<file path="src/rtl/pcie_vc_router.sv">
// Routes words from one input port through N_VC virtual-channel FIFOs into N_DEST destination FIFOs,
// with strict/round-robin VC arbitration, per-destination backpressure and a RESET/INIT/IDLE/ACTIVE/ERROR FSM.
module pcie_vc_router #(
   parameter int DATA_W     = 6,
   parameter int N_VC       = 2,
   parameter int N_DEST     = 2,
   parameter int VC_DEPTH   = 16,
   parameter int D_DEPTH    = 4,
   parameter int ARB_RR     = 1,
   parameter int VC_THR_DEF = 12,
   parameter int D_THR_DEF  = 2
) (
   input  logic                         clk,
   input  logic                         reset,
   input  logic                         init,
   input  logic [$clog2(VC_DEPTH):0]    cfg_vc_thr,
   input  logic [$clog2(D_DEPTH):0]     cfg_d_thr,
   input  logic                         in_push,
   input  logic [DATA_W-1:0]            in_data,
   output logic                         in_pause,
   input  logic [N_DEST-1:0]            d_pop,
   output logic [N_DEST*DATA_W-1:0]     d_data,
   output logic [N_DEST-1:0]            d_valid,
   output logic [N_DEST-1:0]            d_empty,
   output logic                         idle_out,
   output logic                         active_out,
   output logic                         error_out,
   output logic [$clog2(N_VC)-1:0]      error_id
);

   localparam int VCW  = $clog2(N_VC);
   localparam int DSTW = $clog2(N_DEST);
   localparam int VCA  = $clog2(VC_DEPTH);
   localparam int DA   = $clog2(D_DEPTH);
   localparam int VCC  = VCA + 1;
   localparam int DC   = DA + 1;

   typedef enum logic [2:0] {ST_RESET, ST_INIT, ST_IDLE, ST_ACTIVE, ST_ERROR} state_t;

   state_t                 state_q, state_d;
   logic [VCC-1:0]         vc_thr_q;
   logic [DC-1:0]          d_thr_q;
   logic [VCW-1:0]         rr_q;
   logic [VCW-1:0]         error_id_q;
   logic [N_DEST*DATA_W-1:0] d_data_q;
   logic [N_DEST-1:0]      d_valid_q;

   logic [DATA_W-1:0]      vc_mem_q [N_VC][VC_DEPTH];
   logic [VCA-1:0]         vc_wp_q  [N_VC];
   logic [VCA-1:0]         vc_rp_q  [N_VC];
   logic [VCC-1:0]         vc_cnt_q [N_VC];
   logic [DATA_W-1:0]      d_mem_q  [N_DEST][D_DEPTH];
   logic [DA-1:0]          d_wp_q   [N_DEST];
   logic [DA-1:0]          d_rp_q   [N_DEST];
   logic [DC-1:0]          d_cnt_q  [N_DEST];

   logic [VCC-1:0]         vc_thr_eff;
   logic [DC-1:0]          d_thr_eff;
   logic [VCW-1:0]         in_vc;
   logic                   run_st, xfer_st, push_ok, in_full, push_acc, overflow;
   logic [N_VC-1:0]        vc_af, elig, vc_push, vc_pop, vc_ne;
   logic [N_DEST-1:0]      d_af, d_push, d_pop_acc, d_ne;
   logic [DATA_W-1:0]      head_word [N_VC];
   logic [DSTW-1:0]        head_dst  [N_VC];
   logic                   gnt_vld;
   logic [VCW-1:0]         gnt_idx, cand;
   logic [DSTW-1:0]        gnt_dst;
   logic [DATA_W-1:0]      gnt_word;

   // A zero threshold means the FIFO is only almost-full when completely full.
   assign vc_thr_eff = (vc_thr_q == '0) ? VCC'(VC_DEPTH) : vc_thr_q;
   assign d_thr_eff  = (d_thr_q == '0) ? DC'(D_DEPTH) : d_thr_q;

   assign run_st   = (state_q == ST_IDLE) || (state_q == ST_ACTIVE);
   assign xfer_st  = (state_q != ST_RESET) && (state_q != ST_INIT);
   assign in_vc    = in_data[DATA_W-1 -: VCW];
   assign push_ok  = in_push && run_st;
   assign in_full  = (vc_cnt_q[in_vc] == VCC'(VC_DEPTH));
   assign push_acc = push_ok && !in_full;
   assign overflow = push_ok && in_full;

   always_comb begin
      for (int v = 0; v < N_VC; v++) begin
         head_word[v] = vc_mem_q[v][vc_rp_q[v]];
         head_dst[v]  = head_word[v][DATA_W-1-VCW -: DSTW];
         vc_ne[v]     = (vc_cnt_q[v] != '0);
         vc_af[v]     = (vc_cnt_q[v] >= vc_thr_eff);
         vc_push[v]   = push_acc && (in_vc == VCW'(v));
      end
      // Also gate on full so a threshold programmed above the depth cannot overflow a destination.
      for (int k = 0; k < N_DEST; k++) begin
         d_ne[k]      = (d_cnt_q[k] != '0);
         d_af[k]      = (d_cnt_q[k] >= d_thr_eff) || (d_cnt_q[k] == DC'(D_DEPTH));
         d_pop_acc[k] = d_pop[k] && (state_q != ST_RESET) && d_ne[k];
      end
      for (int v = 0; v < N_VC; v++) begin
         elig[v] = vc_ne[v] && !d_af[head_dst[v]] && xfer_st;
      end
   end

   always_comb begin
      gnt_vld = 1'b0;
      gnt_idx = '0;
      cand    = '0;
      if (ARB_RR == 0) begin
         for (int v = N_VC-1; v >= 0; v--) begin
            if (elig[v]) begin
               gnt_vld = 1'b1;
               gnt_idx = VCW'(v);
            end
         end
      end else begin
         // Walk from farthest to nearest after the pointer so the nearest eligible VC wins.
         for (int i = N_VC; i >= 1; i--) begin
            cand = rr_q + VCW'(i);
            if (elig[cand]) begin
               gnt_vld = 1'b1;
               gnt_idx = cand;
            end
         end
      end
      gnt_dst  = head_dst[gnt_idx];
      gnt_word = head_word[gnt_idx];
      for (int v = 0; v < N_VC; v++) begin
         vc_pop[v] = gnt_vld && (gnt_idx == VCW'(v));
      end
      for (int k = 0; k < N_DEST; k++) begin
         d_push[k] = gnt_vld && (gnt_dst == DSTW'(k));
      end
   end

   always_comb begin
      state_d = state_q;
      case (state_q)
         ST_RESET:  state_d = ST_INIT;
         ST_INIT:   if (!init) state_d = ST_IDLE;
         ST_IDLE: begin
            if (overflow)                  state_d = ST_ERROR;
            else if (init)                 state_d = ST_INIT;
            else if ((|vc_ne) || (|d_ne))  state_d = ST_ACTIVE;
         end
         ST_ACTIVE: begin
            if (overflow)                  state_d = ST_ERROR;
            else if (init)                 state_d = ST_INIT;
            else if (!(|vc_ne) && !(|d_ne)) state_d = ST_IDLE;
         end
         ST_ERROR:  state_d = ST_ERROR;
         default:   state_d = ST_RESET;
      endcase
   end

   always_ff @(posedge clk) begin
      if (reset) begin
         state_q    <= ST_RESET;
         vc_thr_q   <= VCC'(VC_THR_DEF);
         d_thr_q    <= DC'(D_THR_DEF);
         rr_q       <= VCW'(N_VC-1);
         error_id_q <= '0;
         d_data_q   <= '0;
         d_valid_q  <= '0;
         for (int v = 0; v < N_VC; v++) begin
            vc_wp_q[v]  <= '0;
            vc_rp_q[v]  <= '0;
            vc_cnt_q[v] <= '0;
         end
         for (int k = 0; k < N_DEST; k++) begin
            d_wp_q[k]  <= '0;
            d_rp_q[k]  <= '0;
            d_cnt_q[k] <= '0;
         end
      end else begin
         state_q <= state_d;
         if (state_q == ST_INIT) begin
            vc_thr_q <= cfg_vc_thr;
            d_thr_q  <= cfg_d_thr;
         end
         if (overflow) error_id_q <= in_vc;
         if (gnt_vld)  rr_q <= gnt_idx;
         d_valid_q <= d_pop_acc;
         for (int v = 0; v < N_VC; v++) begin
            if (vc_push[v]) vc_wp_q[v] <= vc_wp_q[v] + 1'b1;
            if (vc_pop[v])  vc_rp_q[v] <= vc_rp_q[v] + 1'b1;
            vc_cnt_q[v] <= vc_cnt_q[v] + VCC'(vc_push[v]) - VCC'(vc_pop[v]);
         end
         for (int k = 0; k < N_DEST; k++) begin
            if (d_push[k]) d_wp_q[k] <= d_wp_q[k] + 1'b1;
            if (d_pop_acc[k]) begin
               d_rp_q[k] <= d_rp_q[k] + 1'b1;
               d_data_q[k*DATA_W +: DATA_W] <= d_mem_q[k][d_rp_q[k]];
            end
            d_cnt_q[k] <= d_cnt_q[k] + DC'(d_push[k]) - DC'(d_pop_acc[k]);
         end
      end
   end

   always_ff @(posedge clk) begin
      if (push_acc) vc_mem_q[in_vc][vc_wp_q[in_vc]] <= in_data;
      if (gnt_vld)  d_mem_q[gnt_dst][d_wp_q[gnt_dst]] <= gnt_word;
   end

   assign in_pause   = (|vc_af) || (state_q == ST_RESET) || (state_q == ST_INIT) || (state_q == ST_ERROR);
   assign d_data     = d_data_q;
   assign d_valid    = d_valid_q;
   assign d_empty    = ~d_ne;
   assign idle_out   = (state_q == ST_IDLE);
   assign active_out = (state_q == ST_ACTIVE);
   assign error_out  = (state_q == ST_ERROR);
   assign error_id   = error_id_q;

endmodule
</file>
<file path="config.mk">
export PLATFORM = asap7
export DESIGN_NAME = pcie_vc_router
export DESIGN_NICKNAME = d
export VERILOG_FILES = /design/src/rtl/pcie_vc_router.sv
export SDC_FILE = /design/constraint.sdc
export NUM_CORES = 1
export LEC_CHECK = 0
export ABC_AREA = 1
export BUFFER_PORTS_ARGS = -buffer_cell BUFx2_ASAP7_75t_R
export CORE_UTILIZATION = 61
export CORNER = WC
export CTS_BUF_LIST = BUFx4_ASAP7_75t_R
export CTS_CLUSTER_SIZE = 10
export DETAILED_ROUTE_END_ITERATION = 8
export PLACE_DENSITY = 0.8
export SYNTH_ARGS = -nofsm -noshare
export SYNTH_HDL_FRONTEND = slang
export SYNTH_SLANG_ARGS = --single-unit
export TNS_END_PERCENT = 100
</file>
<file path="constraint.sdc">
# times in ps, capacitances in fF
create_clock -name clk -period 1210 [get_ports clk]
set_input_delay 242 -clock clk [delete_from_list [all_inputs] [get_ports clk]]
set_output_delay 242 -clock clk [all_outputs]
set_load 0.5 [all_outputs]
</file>
==> results.toml, run 1 <==
[run_status]
outcome = "completed"

[clocking]
cts_root_buffer = "BUFx4"
cts_tree = "built"
cts_buffers = 52
clk_pin_slew_ps = 28
cts_hold_buf = 0
clock_path_buffers = 3
postCtsSetupRepairBufs = 0
post_cts_resized = 0
htree_levels = 2
clock_sinks = 307
clk_latency_ps = 149

[grt]
grt_max_degree = 38
grt_first_pass_wirelength_um = 6300
grt_remaining_overflow = 0
grt_pass1_vias = 13000
track_usage_pct = 11.0

[layout]
fin_cells = 1898
final_cell_mix = "DFFHQNx1, AO21x1, NOR2x1"
area_delta_synth_final_pct = 3.10
fillers = 1823
fin_area_um2 = 223
nNetsFinal = 1745
diodes = 0
final_common_cell = "DFFHQNx1"
drive_gt1_share_pct = 21.1
final_util_pct = 63.8

[critical_path]
regToRegStartpoint = "vc_rp_q[0][4]$_SDFFCE_PN0P_"
end_kind = "flip-flop"
start_kind = "flip-flop"
worstPathMaxFanout = 29
startpoint = "vc_rp_q[0][4]$_SDFFCE_PN0P_"
path_class = "flip-flop to flip-flop"
worst-endpoint-arrival_ps = 1063
cp.required_ps = 1332

[yosys]
syn_inst = 1747
synth-xor-area-share_pct = 0.592
yosysUniqueCellTypes = 32
synth_comb_area_leader = "compound AO/OA/AOI/OAI gates"
ys_seq_area_share_pct = 41.3
yosys_register_bits = 307
yosysWarnings = 1
synth-simple-area-share_pct = 23.7
syn-num-nets = 1769
syn_avg_cell_area_um2 = 0.124
syn_area_um2 = 217
synthAdderAreaFrac_pct = 0.552
synth_compound_area_share_pct = 25.5

[pwr]
powerDensity_mw_per_mm2 = 3120
ir_drop_mv = 1.28
p_total_mw = 0.697
p_leak_nw = 2850

[placement]
place_ws_ps = 288
dp_hpwl_um = 2740
placed_area_um2 = 215
gp_congestion = 0.556
io_buffers = 40
place_inst = 1807

[min_path]
worstHoldStart = "vc_mem_q[1][83]$_DFFE_PP_"
hp-class = "flip-flop to flip-flop"

[die]
die_h_um = 20.8
coreArea_um2 = 350
die_w_um = 20.8
start_util_pct = 61.9
die-area_um2 = 435
rows = 69
ioPinCount = 41

[job]
drv_cap = 0

[timing]
fin_crit_ps = 941
rsz0062_at_grt = "no"
setup_violations = 0
setup_tns_ps = 0
fin_skew_ps = 12.3
hold_ws_ps = 74.1
max_slew_margin_pct = 24.6
drv_slew = 0
finalCritPeriodShare_pct = 77.8
fin_ws_ps = 269
hold_violations = 0
fmax_ghz = 1.06
worst_pin_slew_ps = 241

[routing]
viasPerCell = 7.47
antenna_left = 0
drtPass1Iterations = 5
drt-total-wl_um = 3970
drcViolationCount = 0
first_iter_violations = 322
routed-via-count = 14200
wire_per_inst_um = 2.09
## worst paths after layout
kind,cells after the start,end,slack [ps]
worst max register to register,18,d_mem_q[1][11]$_DFFE_PP_,269
worst min-delay path,1,vc_mem_q[1][83]$_DFFE_PP_,74
worst max-delay path,18,d_mem_q[1][11]$_DFFE_PP_,269
worst min register to register,1,vc_mem_q[1][83]$_DFFE_PP_,74
## synth_stat cells
| cell | count | area [µm²] |
|---|---|---|
| NAND2x1 | 182 | 15.9 |
| INVx1 | 182 | 7.96 |
| OA211x2 | 43 | 5.02 |
| NAND3x1 | 18 | 2.89 |
| XNOR2x2 | 1 | 0.160 |
| OR3x1 | 52 | 4.55 |
| OR2x2 | 22 | 1.92 |
| AND2x2 | 42 | 3.67 |
| BUFx6f | 5 | 0.729 |
| OA21x2 | 92 | 9.39 |
| BUFx2 | 120 | 8.75 |
| NOR2x2 | 2 | 0.292 |
| BUFx4f | 1 | 0.117 |
| AO21x1 | 267 | 23.4 |
| OR5x1 | 1 | 0.117 |
| AO221x1 | 17 | 2.48 |
| NOR2x1 | 188 | 16.4 |
| OR4x1 | 5 | 0.510 |
| NAND2x2 | 8 | 1.17 |
| BUFx3 | 2 | 0.175 |
| DFFHQNx1 | 307 | 89.5 |
| AND5x1 | 1 | 0.117 |
| AND3x1 | 38 | 3.32 |
| OAI21x1 | 81 | 9.45 |
| XOR2x2 | 7 | 1.12 |
| INVx2 | 4 | 0.233 |
| AOI21x1 | 27 | 3.15 |
| FAx1 | 2 | 0.408 |
| NOR3x1 | 3 | 0.481 |
| AO22x1 | 5 | 0.656 |
| MAJx2 | 6 | 0.787 |
| AO32x1 | 16 | 1.87 |
## cell families (layout without fill, tap and decap cells)
| kind of cell | after synthesis | after routing |
|---|---|---|
| simple gates | 562 | 562 |
| compound gates | 548 | 548 |
| buf+inv | 314 | 327 |
| flops | 307 | 307 |
| fa+ha+maj | 8 | 8 |
| xor+xnor | 8 | 8 |
## sequential cells by signal, summed over array words and instances (netlist names)
name      cells
vc_mem_q    192
d_mem_q      48
d_data       12
vc_cnt_q     10
vc_rp_q       8
vc_wp_q       8
d_cnt_q       6
vc_thr_q      5
d_rp_q        4
d_wp_q        4
d_thr_q       3
state_q       3
d_valid       2
error_id      1
rr_q          1
## power by group
part	total (mW)	internal (mW)	switching [mW]	leakage [nW]
sequential	0.305	0.284	0.0197	932
clock	0.176	0.0914	0.0844	138
combinational	0.216	0.0861	0.128	1780
total	0.697	0.461	0.233	2850
## final cells by class
| cell class | count | area, µm² | share of cell area [%] |
|---|---|---|---|
| Multi-Input combinational cell | 1126 | 109 | 48.9 |
| Sequential cell | 307 | 89.6 | 40.1 |
| Timing Repair Buffer | 50 | 3.69 | 1.65 |
| Clock inverter | 13 | 0.773 | 0.346 |
| Clock buffer | 78 | 7.96 | 3.56 |
| Tap cell | 138 | 4.02 | 1.80 |
| Inverter | 186 | 8.21 | 3.67 |
## worst max-delay path, cell delays in order (launching register included)
cell      delay (ps)
DFFHQNx2         143
BUFx2            102
AND2x2            63
NOR2x1            22
NOR3x1            23
NOR2x1            30
NOR2x2            32
INVx2             24
NAND2x1           21
NAND2x2           34
AOI21x1           31
BUFx2             71
NAND2x1           47
AOI21x1           33
INVx1             22
AOI21x1           35
NAND2x1          101
OAI21x1           38
NAND2x1           27
## layer usage
layer	global-route usage (%)	share of wire (%)	wire length [µm]	vias up
M1	-	-	-	5705
M2	26.9	40	1580	7665
M3	22.2	48	1910	726
M4	2.27	10	403	85
M5	2.33	2.1	83	0
M6	0	0	0	0
M7	0	0	0	-
(Power assumes the default switching activity.)
==> run 2: changes to the inputs <==
Clock period 1210 ps to 960 ps, I/O delays scaled along.
==> results.toml, run 2 (same netlist as run 1, synthesis figures left out) <==
[die]
die_h_um = 20.8
coreArea_um2 = 350
ioPinCount = 41
start_util_pct = 61.9
rows = 69
die-area_um2 = 435
die_w_um = 20.8

[routing]
drtPass1Iterations = 4
wire_per_inst_um = 2.09
drt-total-wl_um = 4000
drcViolationCount = 0
first_iter_violations = 325
routed-via-count = 14300
viasPerCell = 7.49
antenna_left = 0

[pwr]
p_leak_nw = 2880
p_seq_share_pct = 43.0
p_int_mw = 0.590
ir_drop_mv = 1.58
comb_power_share_pct = 31.1
swShare_pct = 33.4
p_sw_mw = 0.297
powerDensity_mw_per_mm2 = 3960
p_total_mw = 0.890
power.share.clock_pct = 26.0

[clocking]
cts_hold_buf = 0
post_cts_resized = 0
clk_pin_slew_ps = 28
cts_root_buffer = "BUFx4"
cts_tree = "built"
htree_levels = 2
postCtsSetupRepairBufs = 0
clock_path_buffers = 3
cts_buffers = 54
clock_sinks = 307
clk_latency_ps = 153

[grt]
grt_first_pass_wirelength_um = 6350
grt_pass1_vias = 13000
grt_max_degree = 37
track_usage_pct = 11.1
grt_remaining_overflow = 0

[layout]
largest_reg_flops = 192
fin_area_um2 = 225
fillers = 1832
multi_input_area_um2 = 109
final_util_pct = 64.2
nNetsFinal = 1755
final_common_cell = "DFFHQNx1"
area_delta_synth_final_pct = 3.75
final_cell_mix = "DFFHQNx1, AO21x1, NOR2x1"
diodes = 0
fin_cells = 1912
drive_gt1_share_pct = 21.9
regArea_um2 = 89.6

[critical_path]
path_class = "flip-flop to flip-flop"
worstPathMaxFanout = 25
end_kind = "flip-flop"
worst-endpoint-arrival_ps = 1052
start_kind = "flip-flop"
cp.required_ps = 1097

[timing]
finalCritPeriodShare_pct = 95.3
fin_skew_ps = 12.3
hold_ws_ps = 74.3
setup_violations = 0
fin_ws_ps = 44.8
worst_pin_slew_ps = 224
fmax_ghz = 1.09
drv_slew = 0
max_slew_margin_pct = 29.9
rsz0062_at_grt = "no"
setup_tns_ps = 0
fin_crit_ps = 915
hold_violations = 0

[placement]
gp_congestion = 0.589
place_ws_ps = 22.6
placed_area_um2 = 215
dp_hpwl_um = 2760
place_inst = 1815
io_buffers = 40

[run_status]
outcome = "completed"

[min_path]
hp-class = "flip-flop to flip-flop"

[job]
drv_cap = 0
==> run 2: changes by cell type in the layout (fill, tap and decap cells not counted), sizes merged <==
| cell | change |
|---|---|
| INV | +1 |
| BUF | +13 |
==> run 2: area by class of cell <==
| type | count | area share, % |
|---|---|---|
| well taps | 138 | 1.79 |
| multi-input cells | 1126 | 48.7 |
| repair buffers | 58 | 1.93 |
| flip-flops and latches | 307 | 39.8 |
| clock buffers | 83 | 3.77 |
| clock inverters | 14 | 0.370 |
| inverters | 186 | 3.66 |
==> run 2: worst paths after layout <==
check                              start                         to  slack, ps  depth (start not counted)
max          vc_rp_q[0][5]$_SDFFCE_PN0P_    d_mem_q[0][2]$_DFFE_PP_         45                         17
min            vc_mem_q[1][95]$_DFFE_PP_  vc_mem_q[1][95]$_DFFE_PP_         74                          1
max reg2reg  vc_rp_q[0][5]$_SDFFCE_PN0P_    d_mem_q[0][2]$_DFFE_PP_         45                         17
min reg2reg    vc_mem_q[1][95]$_DFFE_PP_  vc_mem_q[1][95]$_DFFE_PP_         74                          1
==> run 2: worst max-delay path, cell delays in order (launching register included) <==
cell and delay [ps]:
DFFHQNx1 130, INVx3 73, NAND2x1 75, OAI21x1 32, NOR3x1 28, NOR2x1 29, NOR2x2 32, INVx2 22
NAND2x1 26, NAND2x2 26, AOI21x1 65, BUFx3 69, NAND2x2 30, NAND2x2 50, NAND2x2 30, OR3x1 106
NAND2x1 46, OAI21x1 23
==> run 2: power by group through the flow <==
stage / Combinational, mW / Sequential (mW) / Clock (mW)
after global placement: 0.271 / 0.393 / 0
after global routing: 0.291 / 0.384 / 0.244
final: 0.277 / 0.382 / 0.231
after CTS: 0.275 / 0.382 / 0.233
after detailed placement: 0.274 / 0.393 / 0
after floorplan: 0.250 / 0.388 / 0
==> run 2: metal layers <==
| layer | up-vias | global-route usage [%] | wire (µm) |
|---|---|---|---|
| M5 | 0 | 2.11 | 84 |
| M1 | 5729 | - | - |
| M6 | 0 | 0 | 0 |
| M7 | - | 0 | 0 |
| M3 | 770 | 21.7 | 1880 |
| M4 | 90 | 2.90 | 430 |
| M2 | 7727 | 27.5 | 1600 |
